<file path="src/rtl/bin2seg_seq.sv">
// bin2seg_seq: sequential binary-to-BCD converter (double dabble, one bit per
// clock) that also drives one active-low seven-segment pattern per digit.
// Handshake: start is accepted while ready=1; valid pulses once when
// bcd/seg/overflow have been refreshed.
module bin2seg_seq #(
    parameter int WIDTH  = 12,
    parameter int DIGITS = 4,
    parameter int LZB    = 1
) (
    input  logic                  clk,
    input  logic                  rst,
    input  logic                  start,
    input  logic [WIDTH-1:0]      bin,
    output logic                  ready,
    output logic                  valid,
    output logic [4*DIGITS-1:0]   bcd,
    output logic [7*DIGITS-1:0]   seg,
    output logic                  overflow
);

    localparam int SW    = 4 * DIGITS;
    localparam int CNT_W = $clog2(WIDTH + 1);

    typedef enum logic [1:0] {IDLE, SHIFT, DONE} state_t;

    state_t              r_state;
    state_t              w_next;
    logic [CNT_W-1:0]    r_cnt;
    logic [WIDTH-1:0]    r_bin;
    logic [SW-1:0]       r_scr;
    logic                r_ovf;
    logic                r_ready;
    logic                r_valid;
    logic [SW-1:0]       r_bcd;
    logic [7*DIGITS-1:0] r_seg;
    logic                r_overflow;

    logic [SW-1:0]       w_adj;
    logic [SW-1:0]       w_scr_shift;
    logic [WIDTH-1:0]    w_bin_shift;
    logic                w_carry;
    logic [7*DIGITS-1:0] w_seg;

    // Active-low {g,f,e,d,c,b,a} pattern for one decimal digit.
    function automatic logic [6:0] seg_of(input logic [3:0] d);
        case (d)
            4'd0:    seg_of = 7'h40;
            4'd1:    seg_of = 7'h79;
            4'd2:    seg_of = 7'h24;
            4'd3:    seg_of = 7'h30;
            4'd4:    seg_of = 7'h19;
            4'd5:    seg_of = 7'h12;
            4'd6:    seg_of = 7'h02;
            4'd7:    seg_of = 7'h78;
            4'd8:    seg_of = 7'h00;
            4'd9:    seg_of = 7'h10;
            default: seg_of = 7'h7F;
        endcase
    endfunction

    // Add-3 correction on every digit >= 5, then one left shift of {scratch, bin}.
    always_comb begin
        w_adj = '0;
        for (int i = 0; i < DIGITS; i++) begin
            w_adj[4*i +: 4] = (r_scr[4*i +: 4] >= 4'd5) ? r_scr[4*i +: 4] + 4'd3
                                                         : r_scr[4*i +: 4];
        end
        w_carry     = w_adj[SW-1];
        w_scr_shift = {w_adj[SW-2:0], r_bin[WIDTH-1]};
        w_bin_shift = {r_bin[WIDTH-2:0], 1'b0};
    end

    // Segment patterns from the finished scratch: dashes on overflow,
    // optional leading-zero blanking (digit 0 is never blanked).
    always_comb begin
        logic l_nz;
        w_seg = '1;
        l_nz  = 1'b0;
        for (int i = DIGITS - 1; i >= 0; i--) begin
            l_nz = l_nz | (r_scr[4*i +: 4] != 4'd0);
            if (r_ovf)
                w_seg[7*i +: 7] = 7'h3F;
            else if ((LZB != 0) && !l_nz && (i != 0))
                w_seg[7*i +: 7] = 7'h7F;
            else
                w_seg[7*i +: 7] = seg_of(r_scr[4*i +: 4]);
        end
    end

    // Next-state logic: IDLE -> SHIFT on start, WIDTH shift cycles, one DONE cycle.
    always_comb begin
        w_next = r_state;
        case (r_state)
            IDLE:    if (start) w_next = SHIFT;
            SHIFT:   if (r_cnt == CNT_W'(WIDTH - 1)) w_next = DONE;
            DONE:    w_next = IDLE;
            default: w_next = IDLE;
        endcase
    end

    // State register.
    always_ff @(posedge clk or posedge rst) begin
        if (rst) r_state <= IDLE;
        else     r_state <= w_next;
    end

    // Conversion datapath and registered outputs; outputs only change in DONE.
    always_ff @(posedge clk or posedge rst) begin
        if (rst) begin
            r_cnt      <= '0;
            r_bin      <= '0;
            r_scr      <= '0;
            r_ovf      <= 1'b0;
            r_ready    <= 1'b1;
            r_valid    <= 1'b0;
            r_bcd      <= '0;
            r_seg      <= '1;
            r_overflow <= 1'b0;
        end else begin
            r_valid <= 1'b0;
            case (r_state)
                IDLE: begin
                    if (start) begin
                        r_bin   <= bin;
                        r_scr   <= '0;
                        r_ovf   <= 1'b0;
                        r_cnt   <= '0;
                        r_ready <= 1'b0;
                    end
                end
                SHIFT: begin
                    r_scr <= w_scr_shift;
                    r_bin <= w_bin_shift;
                    r_ovf <= r_ovf | w_carry;
                    r_cnt <= r_cnt + 1'b1;
                end
                DONE: begin
                    r_bcd      <= r_scr;
                    r_seg      <= w_seg;
                    r_overflow <= r_ovf;
                    r_valid    <= 1'b1;
                    r_ready    <= 1'b1;
                end
                default: ;
            endcase
        end
    end

    assign ready    = r_ready;
    assign valid    = r_valid;
    assign bcd      = r_bcd;
    assign seg      = r_seg;
    assign overflow = r_overflow;

endmodule

</file>
<file path="config.mk">
export PLATFORM = ihp-sg13g2
export DESIGN_NAME = bin2seg_seq
export DESIGN_NICKNAME = d
export VERILOG_FILES = /design/src/rtl/bin2seg_seq.sv
export SDC_FILE = /design/constraint.sdc
export NUM_CORES = 1
export LEC_CHECK = 0
export BUFFER_PORTS_ARGS = -buffer_cell sg13g2_buf_2
export CORE_MARGIN = 17
export CORE_UTILIZATION = 50
export CTS_BUF_LIST = sg13g2_buf_2 sg13g2_buf_4 sg13g2_buf_8
export CTS_CLUSTER_DIAMETER = 40
export CTS_CLUSTER_SIZE = 5
export DETAILED_ROUTE_END_ITERATION = 6
export GPL_ROUTABILITY_DRIVEN = 0
export PLACE_DENSITY = 0.73
export SKIP_LAST_GASP = 1
export SYNTH_ARGS = -nofsm -noshare
export SYNTH_HDL_FRONTEND = slang
export SYNTH_SLANG_ARGS = --single-unit
</file>
<file path="constraint.sdc">
create_clock -name clk -period 4.4 [get_ports clk]
set_input_delay 0.22 -clock clk [delete_from_list [all_inputs] [get_ports clk]]
set_output_delay 0.22 -clock clk [all_outputs]
set_load 0.005 [all_outputs]
</file>
==> flow_summary.ini, run 1 <==
[grt]
grt_util_all_layers = 0.0757
grt_pass1_vias = 3502
maximum_number_of_pins_on_one_net_before_global_route_repair = 17
wire_length_of_the_first_global_routing_pass_um = 21300
antenna_violations_before_repair = 0
grt.overflow.total = 0

[logic_synthesis]
ys_seq_area_frac = 0.543
syn_nets = 486
post_synth_num_cell_types = 26
post-synth-top-count-cell = sg13g2_dfrbpq_1
synth-warning-count = 1
synth_seq_cells = 82
post_synth_top_cells = 82 x sg13g2_dfrbpq_1, 81 x sg13g2_o21ai_1, 66 x sg13g2_nand2_1
mapped_cells = 471
synth_top_flop_cell = sg13g2_dfrbpq_1
post_synth_main_area_contributors = sg13g2_dfrbpq_1 54%, sg13g2_o21ai_1 9.9%, sg13g2_nand2_1 6.5%, sg13g2_buf_1 3.4%, sg13g2_inv_1 3.3%
synth.cell_area_um2 = 7400
syn-mean-instance-area_um2 = 15.7
synth.top_cell.area_share = 0.543
yosysTopAreaCell = sg13g2_dfrbpq_1

[routing]
dr_total_vias = 3470
drtPass1Iterations = 4
antenna_violating_nets_post_route = 0
iteration_0_drc_markers = 274
totalWireLength_um = 12900
wire_per_inst_um = 22.0
post_drt_via_cell_ratio = 5.93
drc_errors = 0

[placed_design]
pre_cts_slack_ns = 3.00
place.port_buffers = 61
detailedPlacementHpwl_um = 10000

[power_and_ir_drop]
power_per_cell_area_nw_per_um2 = 310
static-leakage-power_nw = 393
design_power_total_w = 0.00266
worst_ir_drop_vdd_v = 0.00724

[clock_tree]
ctsLongestPathBuffers = 2
cts.sink_count = 82
cts_inserted_buffers = 17
cts_tree = done
worst_skew_pair.late_latency_ns = 0.34
cts.htree.levels = 4
library_cell_used_as_clock_root_buffer = sg13g2_buf_4
cts_resized = 0
post_cts_hold_buffer_count = 0
clk_transition_reported_paths_ns = 0.03
post_cts.repair.setup_buffers = 0

[sta]
finalClockSkew_ns = 0.00267
hold_viol_final = 0
grt_setup_unrepaired = false
final.setup.tns_ns = 0
setup_slack_of_the_critical_path_after_layout_ns = 3.07
drv_fanout = 1
max_clock_freq_ghz = 0.750
worst-slew-pin-transition_ns = 0.462
max-slew-margin-rel = 0.816
layout_worst_path_cycle_share = 0.303
setup_viol = 0
drv_slew = 0
fin_crit_ns = 1.33

[final_layout]
n_antenna_cell = 0
area_delta_synth_final_pct = 15.8
layout.nets = 588
final.fill_count = 762
post_route_cells_drive_above_1_share = 0.137

[floorplanning]
dieArea_um2 = 24200
core-area_um2 = 14200
floorplan.die.width_um = 156
io_pins = 62
rows = 31
nWellTaps = 0
initial_utilization = 0.522
fp.dieH_um = 156

[worst_hold_path]
min_from = bin[0]
holdPathEnd = r_bin[0]$_DFFE_PP0P_
hp-class = input pin to flop
timing.hold.worst_path_depth = 3

[critical_path]
path_max_fanout = 8
worst-r2r-cell-count = 5
timing_worst_setup_path_type = flop to flop
crit-reg2reg-capture = bcd[14]$_DFFE_PP0P_
worstPathRequired_ns = 4.62
critical_path.endpoint_type = flop
arrival_ns = 1.55
rrSetupSlack_ns = 3.07
r2r_startpoint = r_state[0]$_DFFE_PP0P_
startpoint_type = flop

[status]
run_status = complete, but fails checks
violations_in_the_final_reports = max-fanout violations

[flow_run]
max-cap-violations = 0
-- worst max path at each step --
stage	startpoint	to	slack (ns)	depth (start not counted)
6_report	r_state[0]$_DFFE_PP0P_	bcd[14]$_DFFE_PP0P_	3.07	5
5_1_grt	r_state[0]$_DFFE_PP0P_	bcd[14]$_DFFE_PP0P_	3.00	5
4_1_cts	r_state[0]$_DFFE_PP0P_	bcd[14]$_DFFE_PP0P_	3.07	5
3_5_place_dp	rst	bcd[1]$_DFFE_PP0P_	3.00	6
3_3_place_gp	rst	bcd[1]$_DFFE_PP0P_	3.05	6
2_1_floorplan	rst	bcd[0]$_DFFE_PP0P_	2.55	1
-- power by group --
| part | total (W) | switching, W | internal [W] |
|---|---|---|---|
| clock | 0.000480 | 0.000196 | 0.000284 |
| sequential | 0.00147 | 0.000113 | 0.00136 |
| combinational | 0.000703 | 0.000399 | 0.000304 |
-- critical path, cell delays in order, from the launching register on --
cell and delay, ns:
sg13g2_dfrbpq_1 0.19, sg13g2_nand2b_2 0.16, sg13g2_inv_1 0.22, sg13g2_buf_1 0.24, sg13g2_buf_1 0.22, sg13g2_mux2_1 0.20
-- area by class of cell --
class                      count  area (µm²)  share of cell area
inverter                      45         245              0.0286
timing repair buffer         120         982               0.114
multi-input combinational    307        2860               0.334
sequential                    82        4020               0.469
clock inverter                14        76.2             0.00889
clock buffer                  17         392              0.0457
-- kinds of logic after synthesis --
kind of cell / count (synthesis) / share of synthesized area
buffers and inverters: 82 / 0.0706
AND/OR/NAND/NOR: 158 / 0.176
flip-flops: 82 / 0.543
multiplexers: 12 / 0.0294
XOR/XNOR: 8 / 0.0157
AO/OA/AOI/OAI: 129 / 0.165
-- state kept, by name, summed over array words and instances (netlist names) --
register / cells
ready: 1
r_ovf: 1
r_state: 2
seg: 28
r_scr: 16
valid: 1
overflow: 1
r_cnt: 4
r_bin: 12
bcd: 16
-- metrics by stage --
stage | cells | hold WS (ns) | util | cell area [µm²]
after global routing | 585 | 0.0491 | 0.605 | 8570
after detailed placement | 554 | 0.276 | 0.572 | 8100
after floorplan | 471 | 0.262 | - | 7400
final | 585 | 0.0648 | 0.605 | 8570
after CTS | 585 | 0.0531 | 0.605 | 8570
after global placement | 554 | 0.271 | 0.572 | 8100
-- per-layer routing --
metal / up-vias / wire (µm) / GRT usage
Metal5: - / 0 / 0
Metal4: 0 / 326 / 0.00113
Metal3: 62 / 5520 / 0.115
Metal2: 1557 / 7010 / 0.196
Metal1: 1851 / - / -
-- cell usage in the layout (no fill, tap or decap) --
| master | n |
|---|---|
| sg13g2_nand2b_1 | 11 |
| sg13g2_dfrbpq_1 | 82 |
| sg13g2_a21o_1 | 1 |
| sg13g2_o21ai_1 | 81 |
| sg13g2_nand2b_2 | 1 |
| sg13g2_nor2b_1 | 13 |
| sg13g2_nor4_1 | 2 |
| sg13g2_nand3_1 | 15 |
| sg13g2_nand2_1 | 66 |
| sg13g2_mux2_1 | 12 |
| sg13g2_buf_4 | 1 |
| sg13g2_nor2_1 | 21 |
| sg13g2_or3_1 | 2 |
| sg13g2_a22oi_1 | 21 |
| sg13g2_xor2_1 | 2 |
| sg13g2_and2_1 | 2 |
| sg13g2_nand4_1 | 6 |
| sg13g2_buf_2 | 61 |
| sg13g2_buf_1 | 59 |
| sg13g2_xnor2_1 | 6 |
| sg13g2_a21oi_1 | 24 |
| sg13g2_or2_1 | 5 |
| sg13g2_buf_8 | 16 |
| sg13g2_a221oi_1 | 2 |
| sg13g2_nor2_2 | 1 |
| sg13g2_nor3_1 | 13 |
| sg13g2_inv_1 | 59 |
Power figures use the tool's default switching activity.
==> inputs of run 2 (changes only) <==
==> constraint.sdc (replaced) <==
create_clock -name clk -period 1.35 [get_ports clk]
set_input_delay 0.0675 -clock clk [delete_from_list [all_inputs] [get_ports clk]]
set_output_delay 0.0675 -clock clk [all_outputs]
set_load 0.005 [all_outputs]
==> run 2 against run 1 <==
  * The run still ends with max-fanout violations unresolved
  * Final cell count up 2.1%
  * Global-route usage up 0.16 points
  * Worst setup slack worse by 2.9 ns
  * Utilization up 1.2 points
  * Flip-flop and latch count unchanged
  * First-iteration DRC count down 9.1%
  * Total power rose to 3.3 times the previous value
==> flow_summary.ini, run 2 (synthesis gave the netlist of run 1 again) <==
[grt]
wire_length_of_the_first_global_routing_pass_um = 21900
grt.overflow.total = 0
maximum_number_of_pins_on_one_net_before_global_route_repair = 17
grt_util_all_layers = 0.0773
grt_pass1_vias = 3692
antenna_violations_before_repair = 0

[sta]
worst-slew-pin-transition_ns = 0.320
layout_worst_path_cycle_share = 0.874
grt_setup_unrepaired = false
final.setup.tns_ns = 0
max-slew-margin-rel = 0.873
fin_crit_ns = 1.18
max_clock_freq_ghz = 0.847
drv_fanout = 1
finalClockSkew_ns = 0.00326
setup_viol = 0
drv_slew = 0
hold_viol_final = 0

[power_and_ir_drop]
power.net_switching_w = 0.00232
worst_ir_drop_vdd_v = 0.0105
switching_share = 0.267
combPwrFrac = 0.268
static-leakage-power_nw = 386
cell_internal_pwr_w = 0.00639
power_per_cell_area_nw_per_um2 = 996
pwr-share-clk = 0.181
pwr-share-seq = 0.551

[final_layout]
layout.cells.most_common_list = 82 x sg13g2_dfrbpq_1, 81 x sg13g2_o21ai_1, 67 x sg13g2_buf_2, 66 x sg13g2_nand2_1, 58 x sg13g2_inv_1
layout.cells.most_common = sg13g2_dfrbpq_1
largest_register_ffs = 28
finalInstanceArea_um2 = 8740
post_route_cells_drive_above_1_share = 0.147
layout.nets = 600
area_delta_synth_final_pct = 18.1
final.fill_count = 752
n_antenna_cell = 0

[clock_tree]
post_cts.repair.setup_buffers = 0
post_cts_hold_buffer_count = 5
worst_skew_pair.late_latency_ns = 0.34
cts_tree = done
cts_resized = 0
cts.sink_count = 82
ctsLongestPathBuffers = 2
cts_inserted_buffers = 17
cts.htree.levels = 4
library_cell_used_as_clock_root_buffer = sg13g2_buf_4
clk_transition_reported_paths_ns = 0.03

[routing]
antenna_violating_nets_post_route = 0
iteration_0_drc_markers = 249
dr_total_vias = 3605
totalWireLength_um = 13300
post_drt_via_cell_ratio = 6.04
drtPass1Iterations = 4
wire_per_inst_um = 22.2
drc_errors = 0

[critical_path]
path_max_fanout = 8
r2r_startpoint = r_state[1]$_DFFE_PP0P_
critical_path.startpoint = r_state[1]$_DFFE_PP0P_
critical_path.endpoint_type = flop
worst-r2r-cell-count = 7
worstPathRequired_ns = 1.55
startpoint_type = flop
rrSetupSlack_ns = 0.17
arrival_ns = 1.38
crit-reg2reg-capture = r_bin[2]$_DFFE_PP0P_
critPathCapture = r_bin[2]$_DFFE_PP0P_
timing_worst_setup_path_type = flop to flop

[status]
run_status = complete, but fails checks
violations_in_the_final_reports = max-fanout violations

[placed_design]
place.port_buffers = 61
detailedPlacementHpwl_um = 10100
post_placement_cell_area_um2 = 8160

[worst_hold_path]
hp-class = input pin to flop
min_from = bin[8]

[floorplanning]
initial_utilization = 0.522
nWellTaps = 0
io_pins = 62
dieArea_um2 = 24200
core-area_um2 = 14200
rows = 31
fp.dieH_um = 156
floorplan.die.width_um = 156

[flow_run]
max-cap-violations = 0
[run 2: final cells by class]
| class | instances | area (µm²) | share of cell area |
|---|---|---|---|
| sequential | 82 | 4020 | 0.459 |
| multi-input combinational | 307 | 2860 | 0.327 |
| clock inverter | 14 | 76.2 | 0.00872 |
| inverter | 45 | 247 | 0.0282 |
| clock buffer | 17 | 392 | 0.0448 |
| timing repair buffer | 132 | 1150 | 0.132 |
[run 2: how the worst min path moves through the flow]
| stage | endpoint | slack, ns | cells after the start |
|---|---|---|---|
| after detailed placement | r_bin[0]$_DFFE_PP0P_ | 0.25 | 3 |
| after global placement | r_bin[0]$_DFFE_PP0P_ | 0.25 | 3 |
| after CTS | r_bin[5]$_DFFE_PP0P_ | 0.0001 | 4 |
| after floorplan | r_bin[0]$_DFFE_PP0P_ | 0.18 | 2 |
| final | r_bin[8]$_DFFE_PP0P_ | 0.01 | 4 |
| after global routing | r_bin[4]$_DFFE_PP0P_ | 0.005 | 4 |
[run 2: through the flow]
stage,std cells,hold slack (ns),utilization,power (W),setup slack (ns)
finish,597,0.0139,0.617,0.00871,0.170
global route,597,0.00498,0.617,0.00923,0.0648
CTS,595,0.000126,0.615,0.00876,0.176
detailed placement,559,0.254,0.576,0.00717,0.193
global placement,559,0.249,0.576,0.00707,0.270
floorplan,471,0.178,-,0.00629,0.361
[run 2: metal layers]
layer   GRT usage  wire [µm]
Metal2      0.198       7340
Metal3      0.120       5650
Metal4   0.000376        270
Metal5          0          0
[run 2: critical path: stages, from the launching register on]
cell,delay [ns]
sg13g2_dfrbpq_1,0.19
sg13g2_buf_1,0.17
sg13g2_inv_1,0.08
sg13g2_o21ai_1,0.07
sg13g2_buf_1,0.19
sg13g2_buf_1,0.20
sg13g2_nand2_1,0.08
sg13g2_o21ai_1,0.05
[run 2: power by group through the flow]
stage | Combinational (W) | Sequential, W | Clock (W)
finish | 0.00233 | 0.00480 | 0.00157
global route | 0.00264 | 0.00488 | 0.00170
CTS | 0.00234 | 0.00481 | 0.00161
detailed placement | 0.00232 | 0.00485 | 0
global placement | 0.00226 | 0.00482 | 0
floorplan | 0.00158 | 0.00471 | 0
==> inputs of run 3 (changes only) <==
--- a/config.mk
+++ b/config.mk
@@ -5,6 +5,7 @@
 export SDC_FILE = /design/constraint.sdc
 export NUM_CORES = 1
 export LEC_CHECK = 0
+export ABC_AREA = 1
 export BUFFER_PORTS_ARGS = -buffer_cell sg13g2_buf_2
 export CORE_MARGIN = 17
 export CORE_UTILIZATION = 50
==> run 3 against run 2 <==
  * The run still ends with max-fanout violations unresolved
  * Clock-buffer cell count unchanged
  * Via count shrank 3.7%
  * Critical path type unchanged
  * Final cell count unchanged
  * Global-route usage rose by 0.13 points
  * Total power up 4.2%
  * Clock power barely moved
  * Critical path depth is 1 lower
  * Worst setup slack improved by 0.085 ns
  * Synthesized area decreased by 2.7%
  * Synthesized cell count down 0.64%
  * Design area fell by 2.0%
==> flow_summary.ini, run 3 <==
[logic_synthesis]
yosysTopAreaCell = sg13g2_dfrbpq_1
post-synth-top-count-cell = sg13g2_dfrbpq_1
synth_seq_cells = 82
mapped_cells = 468
post_synth_top_cells = 82 x sg13g2_dfrbpq_1, 72 x sg13g2_nand2_1, 72 x sg13g2_o21ai_1
syn-mean-instance-area_um2 = 15.4
syn_nets = 483
ys_seq_area_frac = 0.558
synth_top_flop_cell = sg13g2_dfrbpq_1
post_synth_num_cell_types = 25
synth.cell_area_um2 = 7200
post_synth_main_area_contributors = sg13g2_dfrbpq_1 56%, sg13g2_o21ai_1 9.1%, sg13g2_nand2_1 7.3%, sg13g2_inv_1 5.0%, sg13g2_nor2_1 4.0%
synth.top_cell.area_share = 0.558
synth-warning-count = 1

[grt]
grt_util_all_layers = 0.0786
antenna_violations_before_repair = 0
wire_length_of_the_first_global_routing_pass_um = 21900
maximum_number_of_pins_on_one_net_before_global_route_repair = 17
grt_pass1_vias = 3564
grt.overflow.total = 0

[critical_path]
slowest_delay_ns = 0.23
timing_worst_setup_path_type = flop to flop
critical_path.n_buffers_inverters = 3
worstPathRequired_ns = 1.55
critical_path.endpoint_type = flop
path_max_fanout = 8
path_cells = inv_4 > nor2_2 > buf_1 > buf_1 > nor2_1 > a21oi_1
startpoint_type = flop
critical-path-top-delay-family = buffers and inverters
crit_top_cell = sg13g2_buf_1
crit_path_top_delay_cell = sg13g2_buf_1
arrival_ns = 1.30

[final_layout]
area_delta_synth_final_pct = 18.9
layout.cells.most_common = sg13g2_dfrbpq_1
layout.nets = 600
largest_register_ffs = 28
layout.cells.non_filler = 597
post_route_cells_drive_above_1_share = 0.186
final.fill_count = 740
final_core_utilization = 0.612
n_antenna_cell = 0
layout.cells.most_common_list = 82 x sg13g2_dfrbpq_1, 79 x sg13g2_inv_1, 72 x sg13g2_nand2_1, 72 x sg13g2_o21ai_1, 64 x sg13g2_buf_2

[sta]
drv_slew = 0
fin_crit_ns = 1.10
setup_viol = 0
max-slew-margin-rel = 0.898
hold_viol_final = 0
final.setup.tns_ns = 0
drv_fanout = 1
timing.hold.ws_ns = 0.284
worst-slew-pin-transition_ns = 0.256
finalClockSkew_ns = 0.0103
grt_setup_unrepaired = false
layout_worst_path_cycle_share = 0.811
max_clock_freq_ghz = 0.913

[clock_tree]
cts.htree.levels = 4
library_cell_used_as_clock_root_buffer = sg13g2_buf_4
ctsLongestPathBuffers = 2
cts_resized = 0
worst_skew_pair.late_latency_ns = 0.34
post_cts_hold_buffer_count = 14
post_cts.repair.setup_buffers = 0
cts_tree = done
cts_inserted_buffers = 17
clk_transition_reported_paths_ns = 0.04
cts.sink_count = 82

[placed_design]
detailedPlacementHpwl_um = 9800
place.port_buffers = 61
place.detailed.instances = 552

[floorplanning]
dieArea_um2 = 23700
core-area_um2 = 14000
rows = 31
floorplan.die.width_um = 154
nWellTaps = 0
io_pins = 62
initial_utilization = 0.514
fp.dieH_um = 154

[power_and_ir_drop]
power_per_cell_area_nw_per_um2 = 1060
worst_ir_drop_vdd_v = 0.0216
static-leakage-power_nw = 388
design_power_total_w = 0.00908
cell_internal_pwr_w = 0.00652
pwr-share-clk = 0.174
power.net_switching_w = 0.00256
combPwrFrac = 0.270
switching_share = 0.282
pwr-share-seq = 0.556

[routing]
antenna_violating_nets_post_route = 0
wire_per_inst_um = 22.0
totalWireLength_um = 13100
dr_total_vias = 3473
iteration_0_drc_markers = 212
drc_errors = 0
post_drt_via_cell_ratio = 5.82
drtPass1Iterations = 4

[worst_hold_path]
hp-class = input pin to flop

[status]
violations_in_the_final_reports = max-fanout violations
run_status = complete, but fails checks

[flow_run]
max-cap-violations = 0
run 3: worst reg2reg max path, stage delays in order, from the launching register on:
cell and delay (ns):
sg13g2_dfrbpq_1 0.20, sg13g2_inv_4 0.04, sg13g2_nor2_2 0.15, sg13g2_buf_1 0.23
sg13g2_buf_1 0.21, sg13g2_nor2_1 0.06, sg13g2_a21oi_1 0.08
run 3: worst paths after layout:
path | start | endpoint | slack (ns) | depth (start not counted)
worst min register to register | seg[3]$_DFFE_PP1P_ | seg[3]$_DFFE_PP1P_ | 0.29 | 2
min in group asynchronous | rst | bcd[14]$_DFFE_PP0P_ | 0.37 | 3
worst max register to register | r_state[1]$_DFFE_PP0P_ | bcd[14]$_DFFE_PP0P_ | 0.25 | 6
worst max-delay path | r_state[1]$_DFFE_PP0P_ | bcd[14]$_DFFE_PP0P_ | 0.25 | 6
worst min-delay path | bin[0] | r_bin[0]$_DFFE_PP0P_ | 0.28 | 4
max in group asynchronous | rst | r_bin[7]$_DFFE_PP0P_ | 0.50 | 5
run 3: area by class of cell:
type | count | area (µm²) | share of cell area
clock buffers | 17 | 392 | 0.0458
clock inverters | 14 | 76.2 | 0.00890
inverters | 76 | 448 | 0.0523
multi-input cells | 293 | 2550 | 0.298
flip-flops and latches | 82 | 4020 | 0.469
repair buffers | 115 | 1080 | 0.126
run 3: logic make-up (layout without fill, tap and decap cells):
| group | Yosys count | count (layout) | synth area share |
|---|---|---|---|
| AO/OA/AOI/OAI | 118 | 118 | 0.154 |
| AND/OR/NAND/NOR | 174 | 174 | 0.198 |
| XOR/XNOR | 1 | 1 | 0.00202 |
| flip-flops | 82 | 82 | 0.558 |
| buffers and inverters | 93 | 222 | 0.0877 |
run 3: per-layer routing:
layer	global-route usage	vias to the layer above	wire, µm
Metal2	0.200	1601	6960
Metal5	0	-	0
Metal4	0.00135	0	238
Metal3	0.122	45	5920
Metal1	-	1827	-
run 3: metrics by stage:
stage          cell area (µm²)  worst slack [ns]
6_report                  8570             0.255
3_5_place_dp              7870             0.243
2_1_floorplan             7200             0.361
5_1_grt                   8570             0.107
4_1_cts                   8570             0.228
3_3_place_gp              7870             0.325
run 3: power by group through the flow:
| stage | Sequential [W] | Clock, W | Combinational [W] |
|---|---|---|---|
| finish | 0.00505 | 0.00158 | 0.00245 |
| CTS | 0.00504 | 0.00160 | 0.00246 |
| global route | 0.00512 | 0.00170 | 0.00280 |
| detailed placement | 0.00507 | 0 | 0.00242 |
| global placement | 0.00505 | 0 | 0.00236 |
| floorplan | 0.00496 | 0 | 0.00163 |
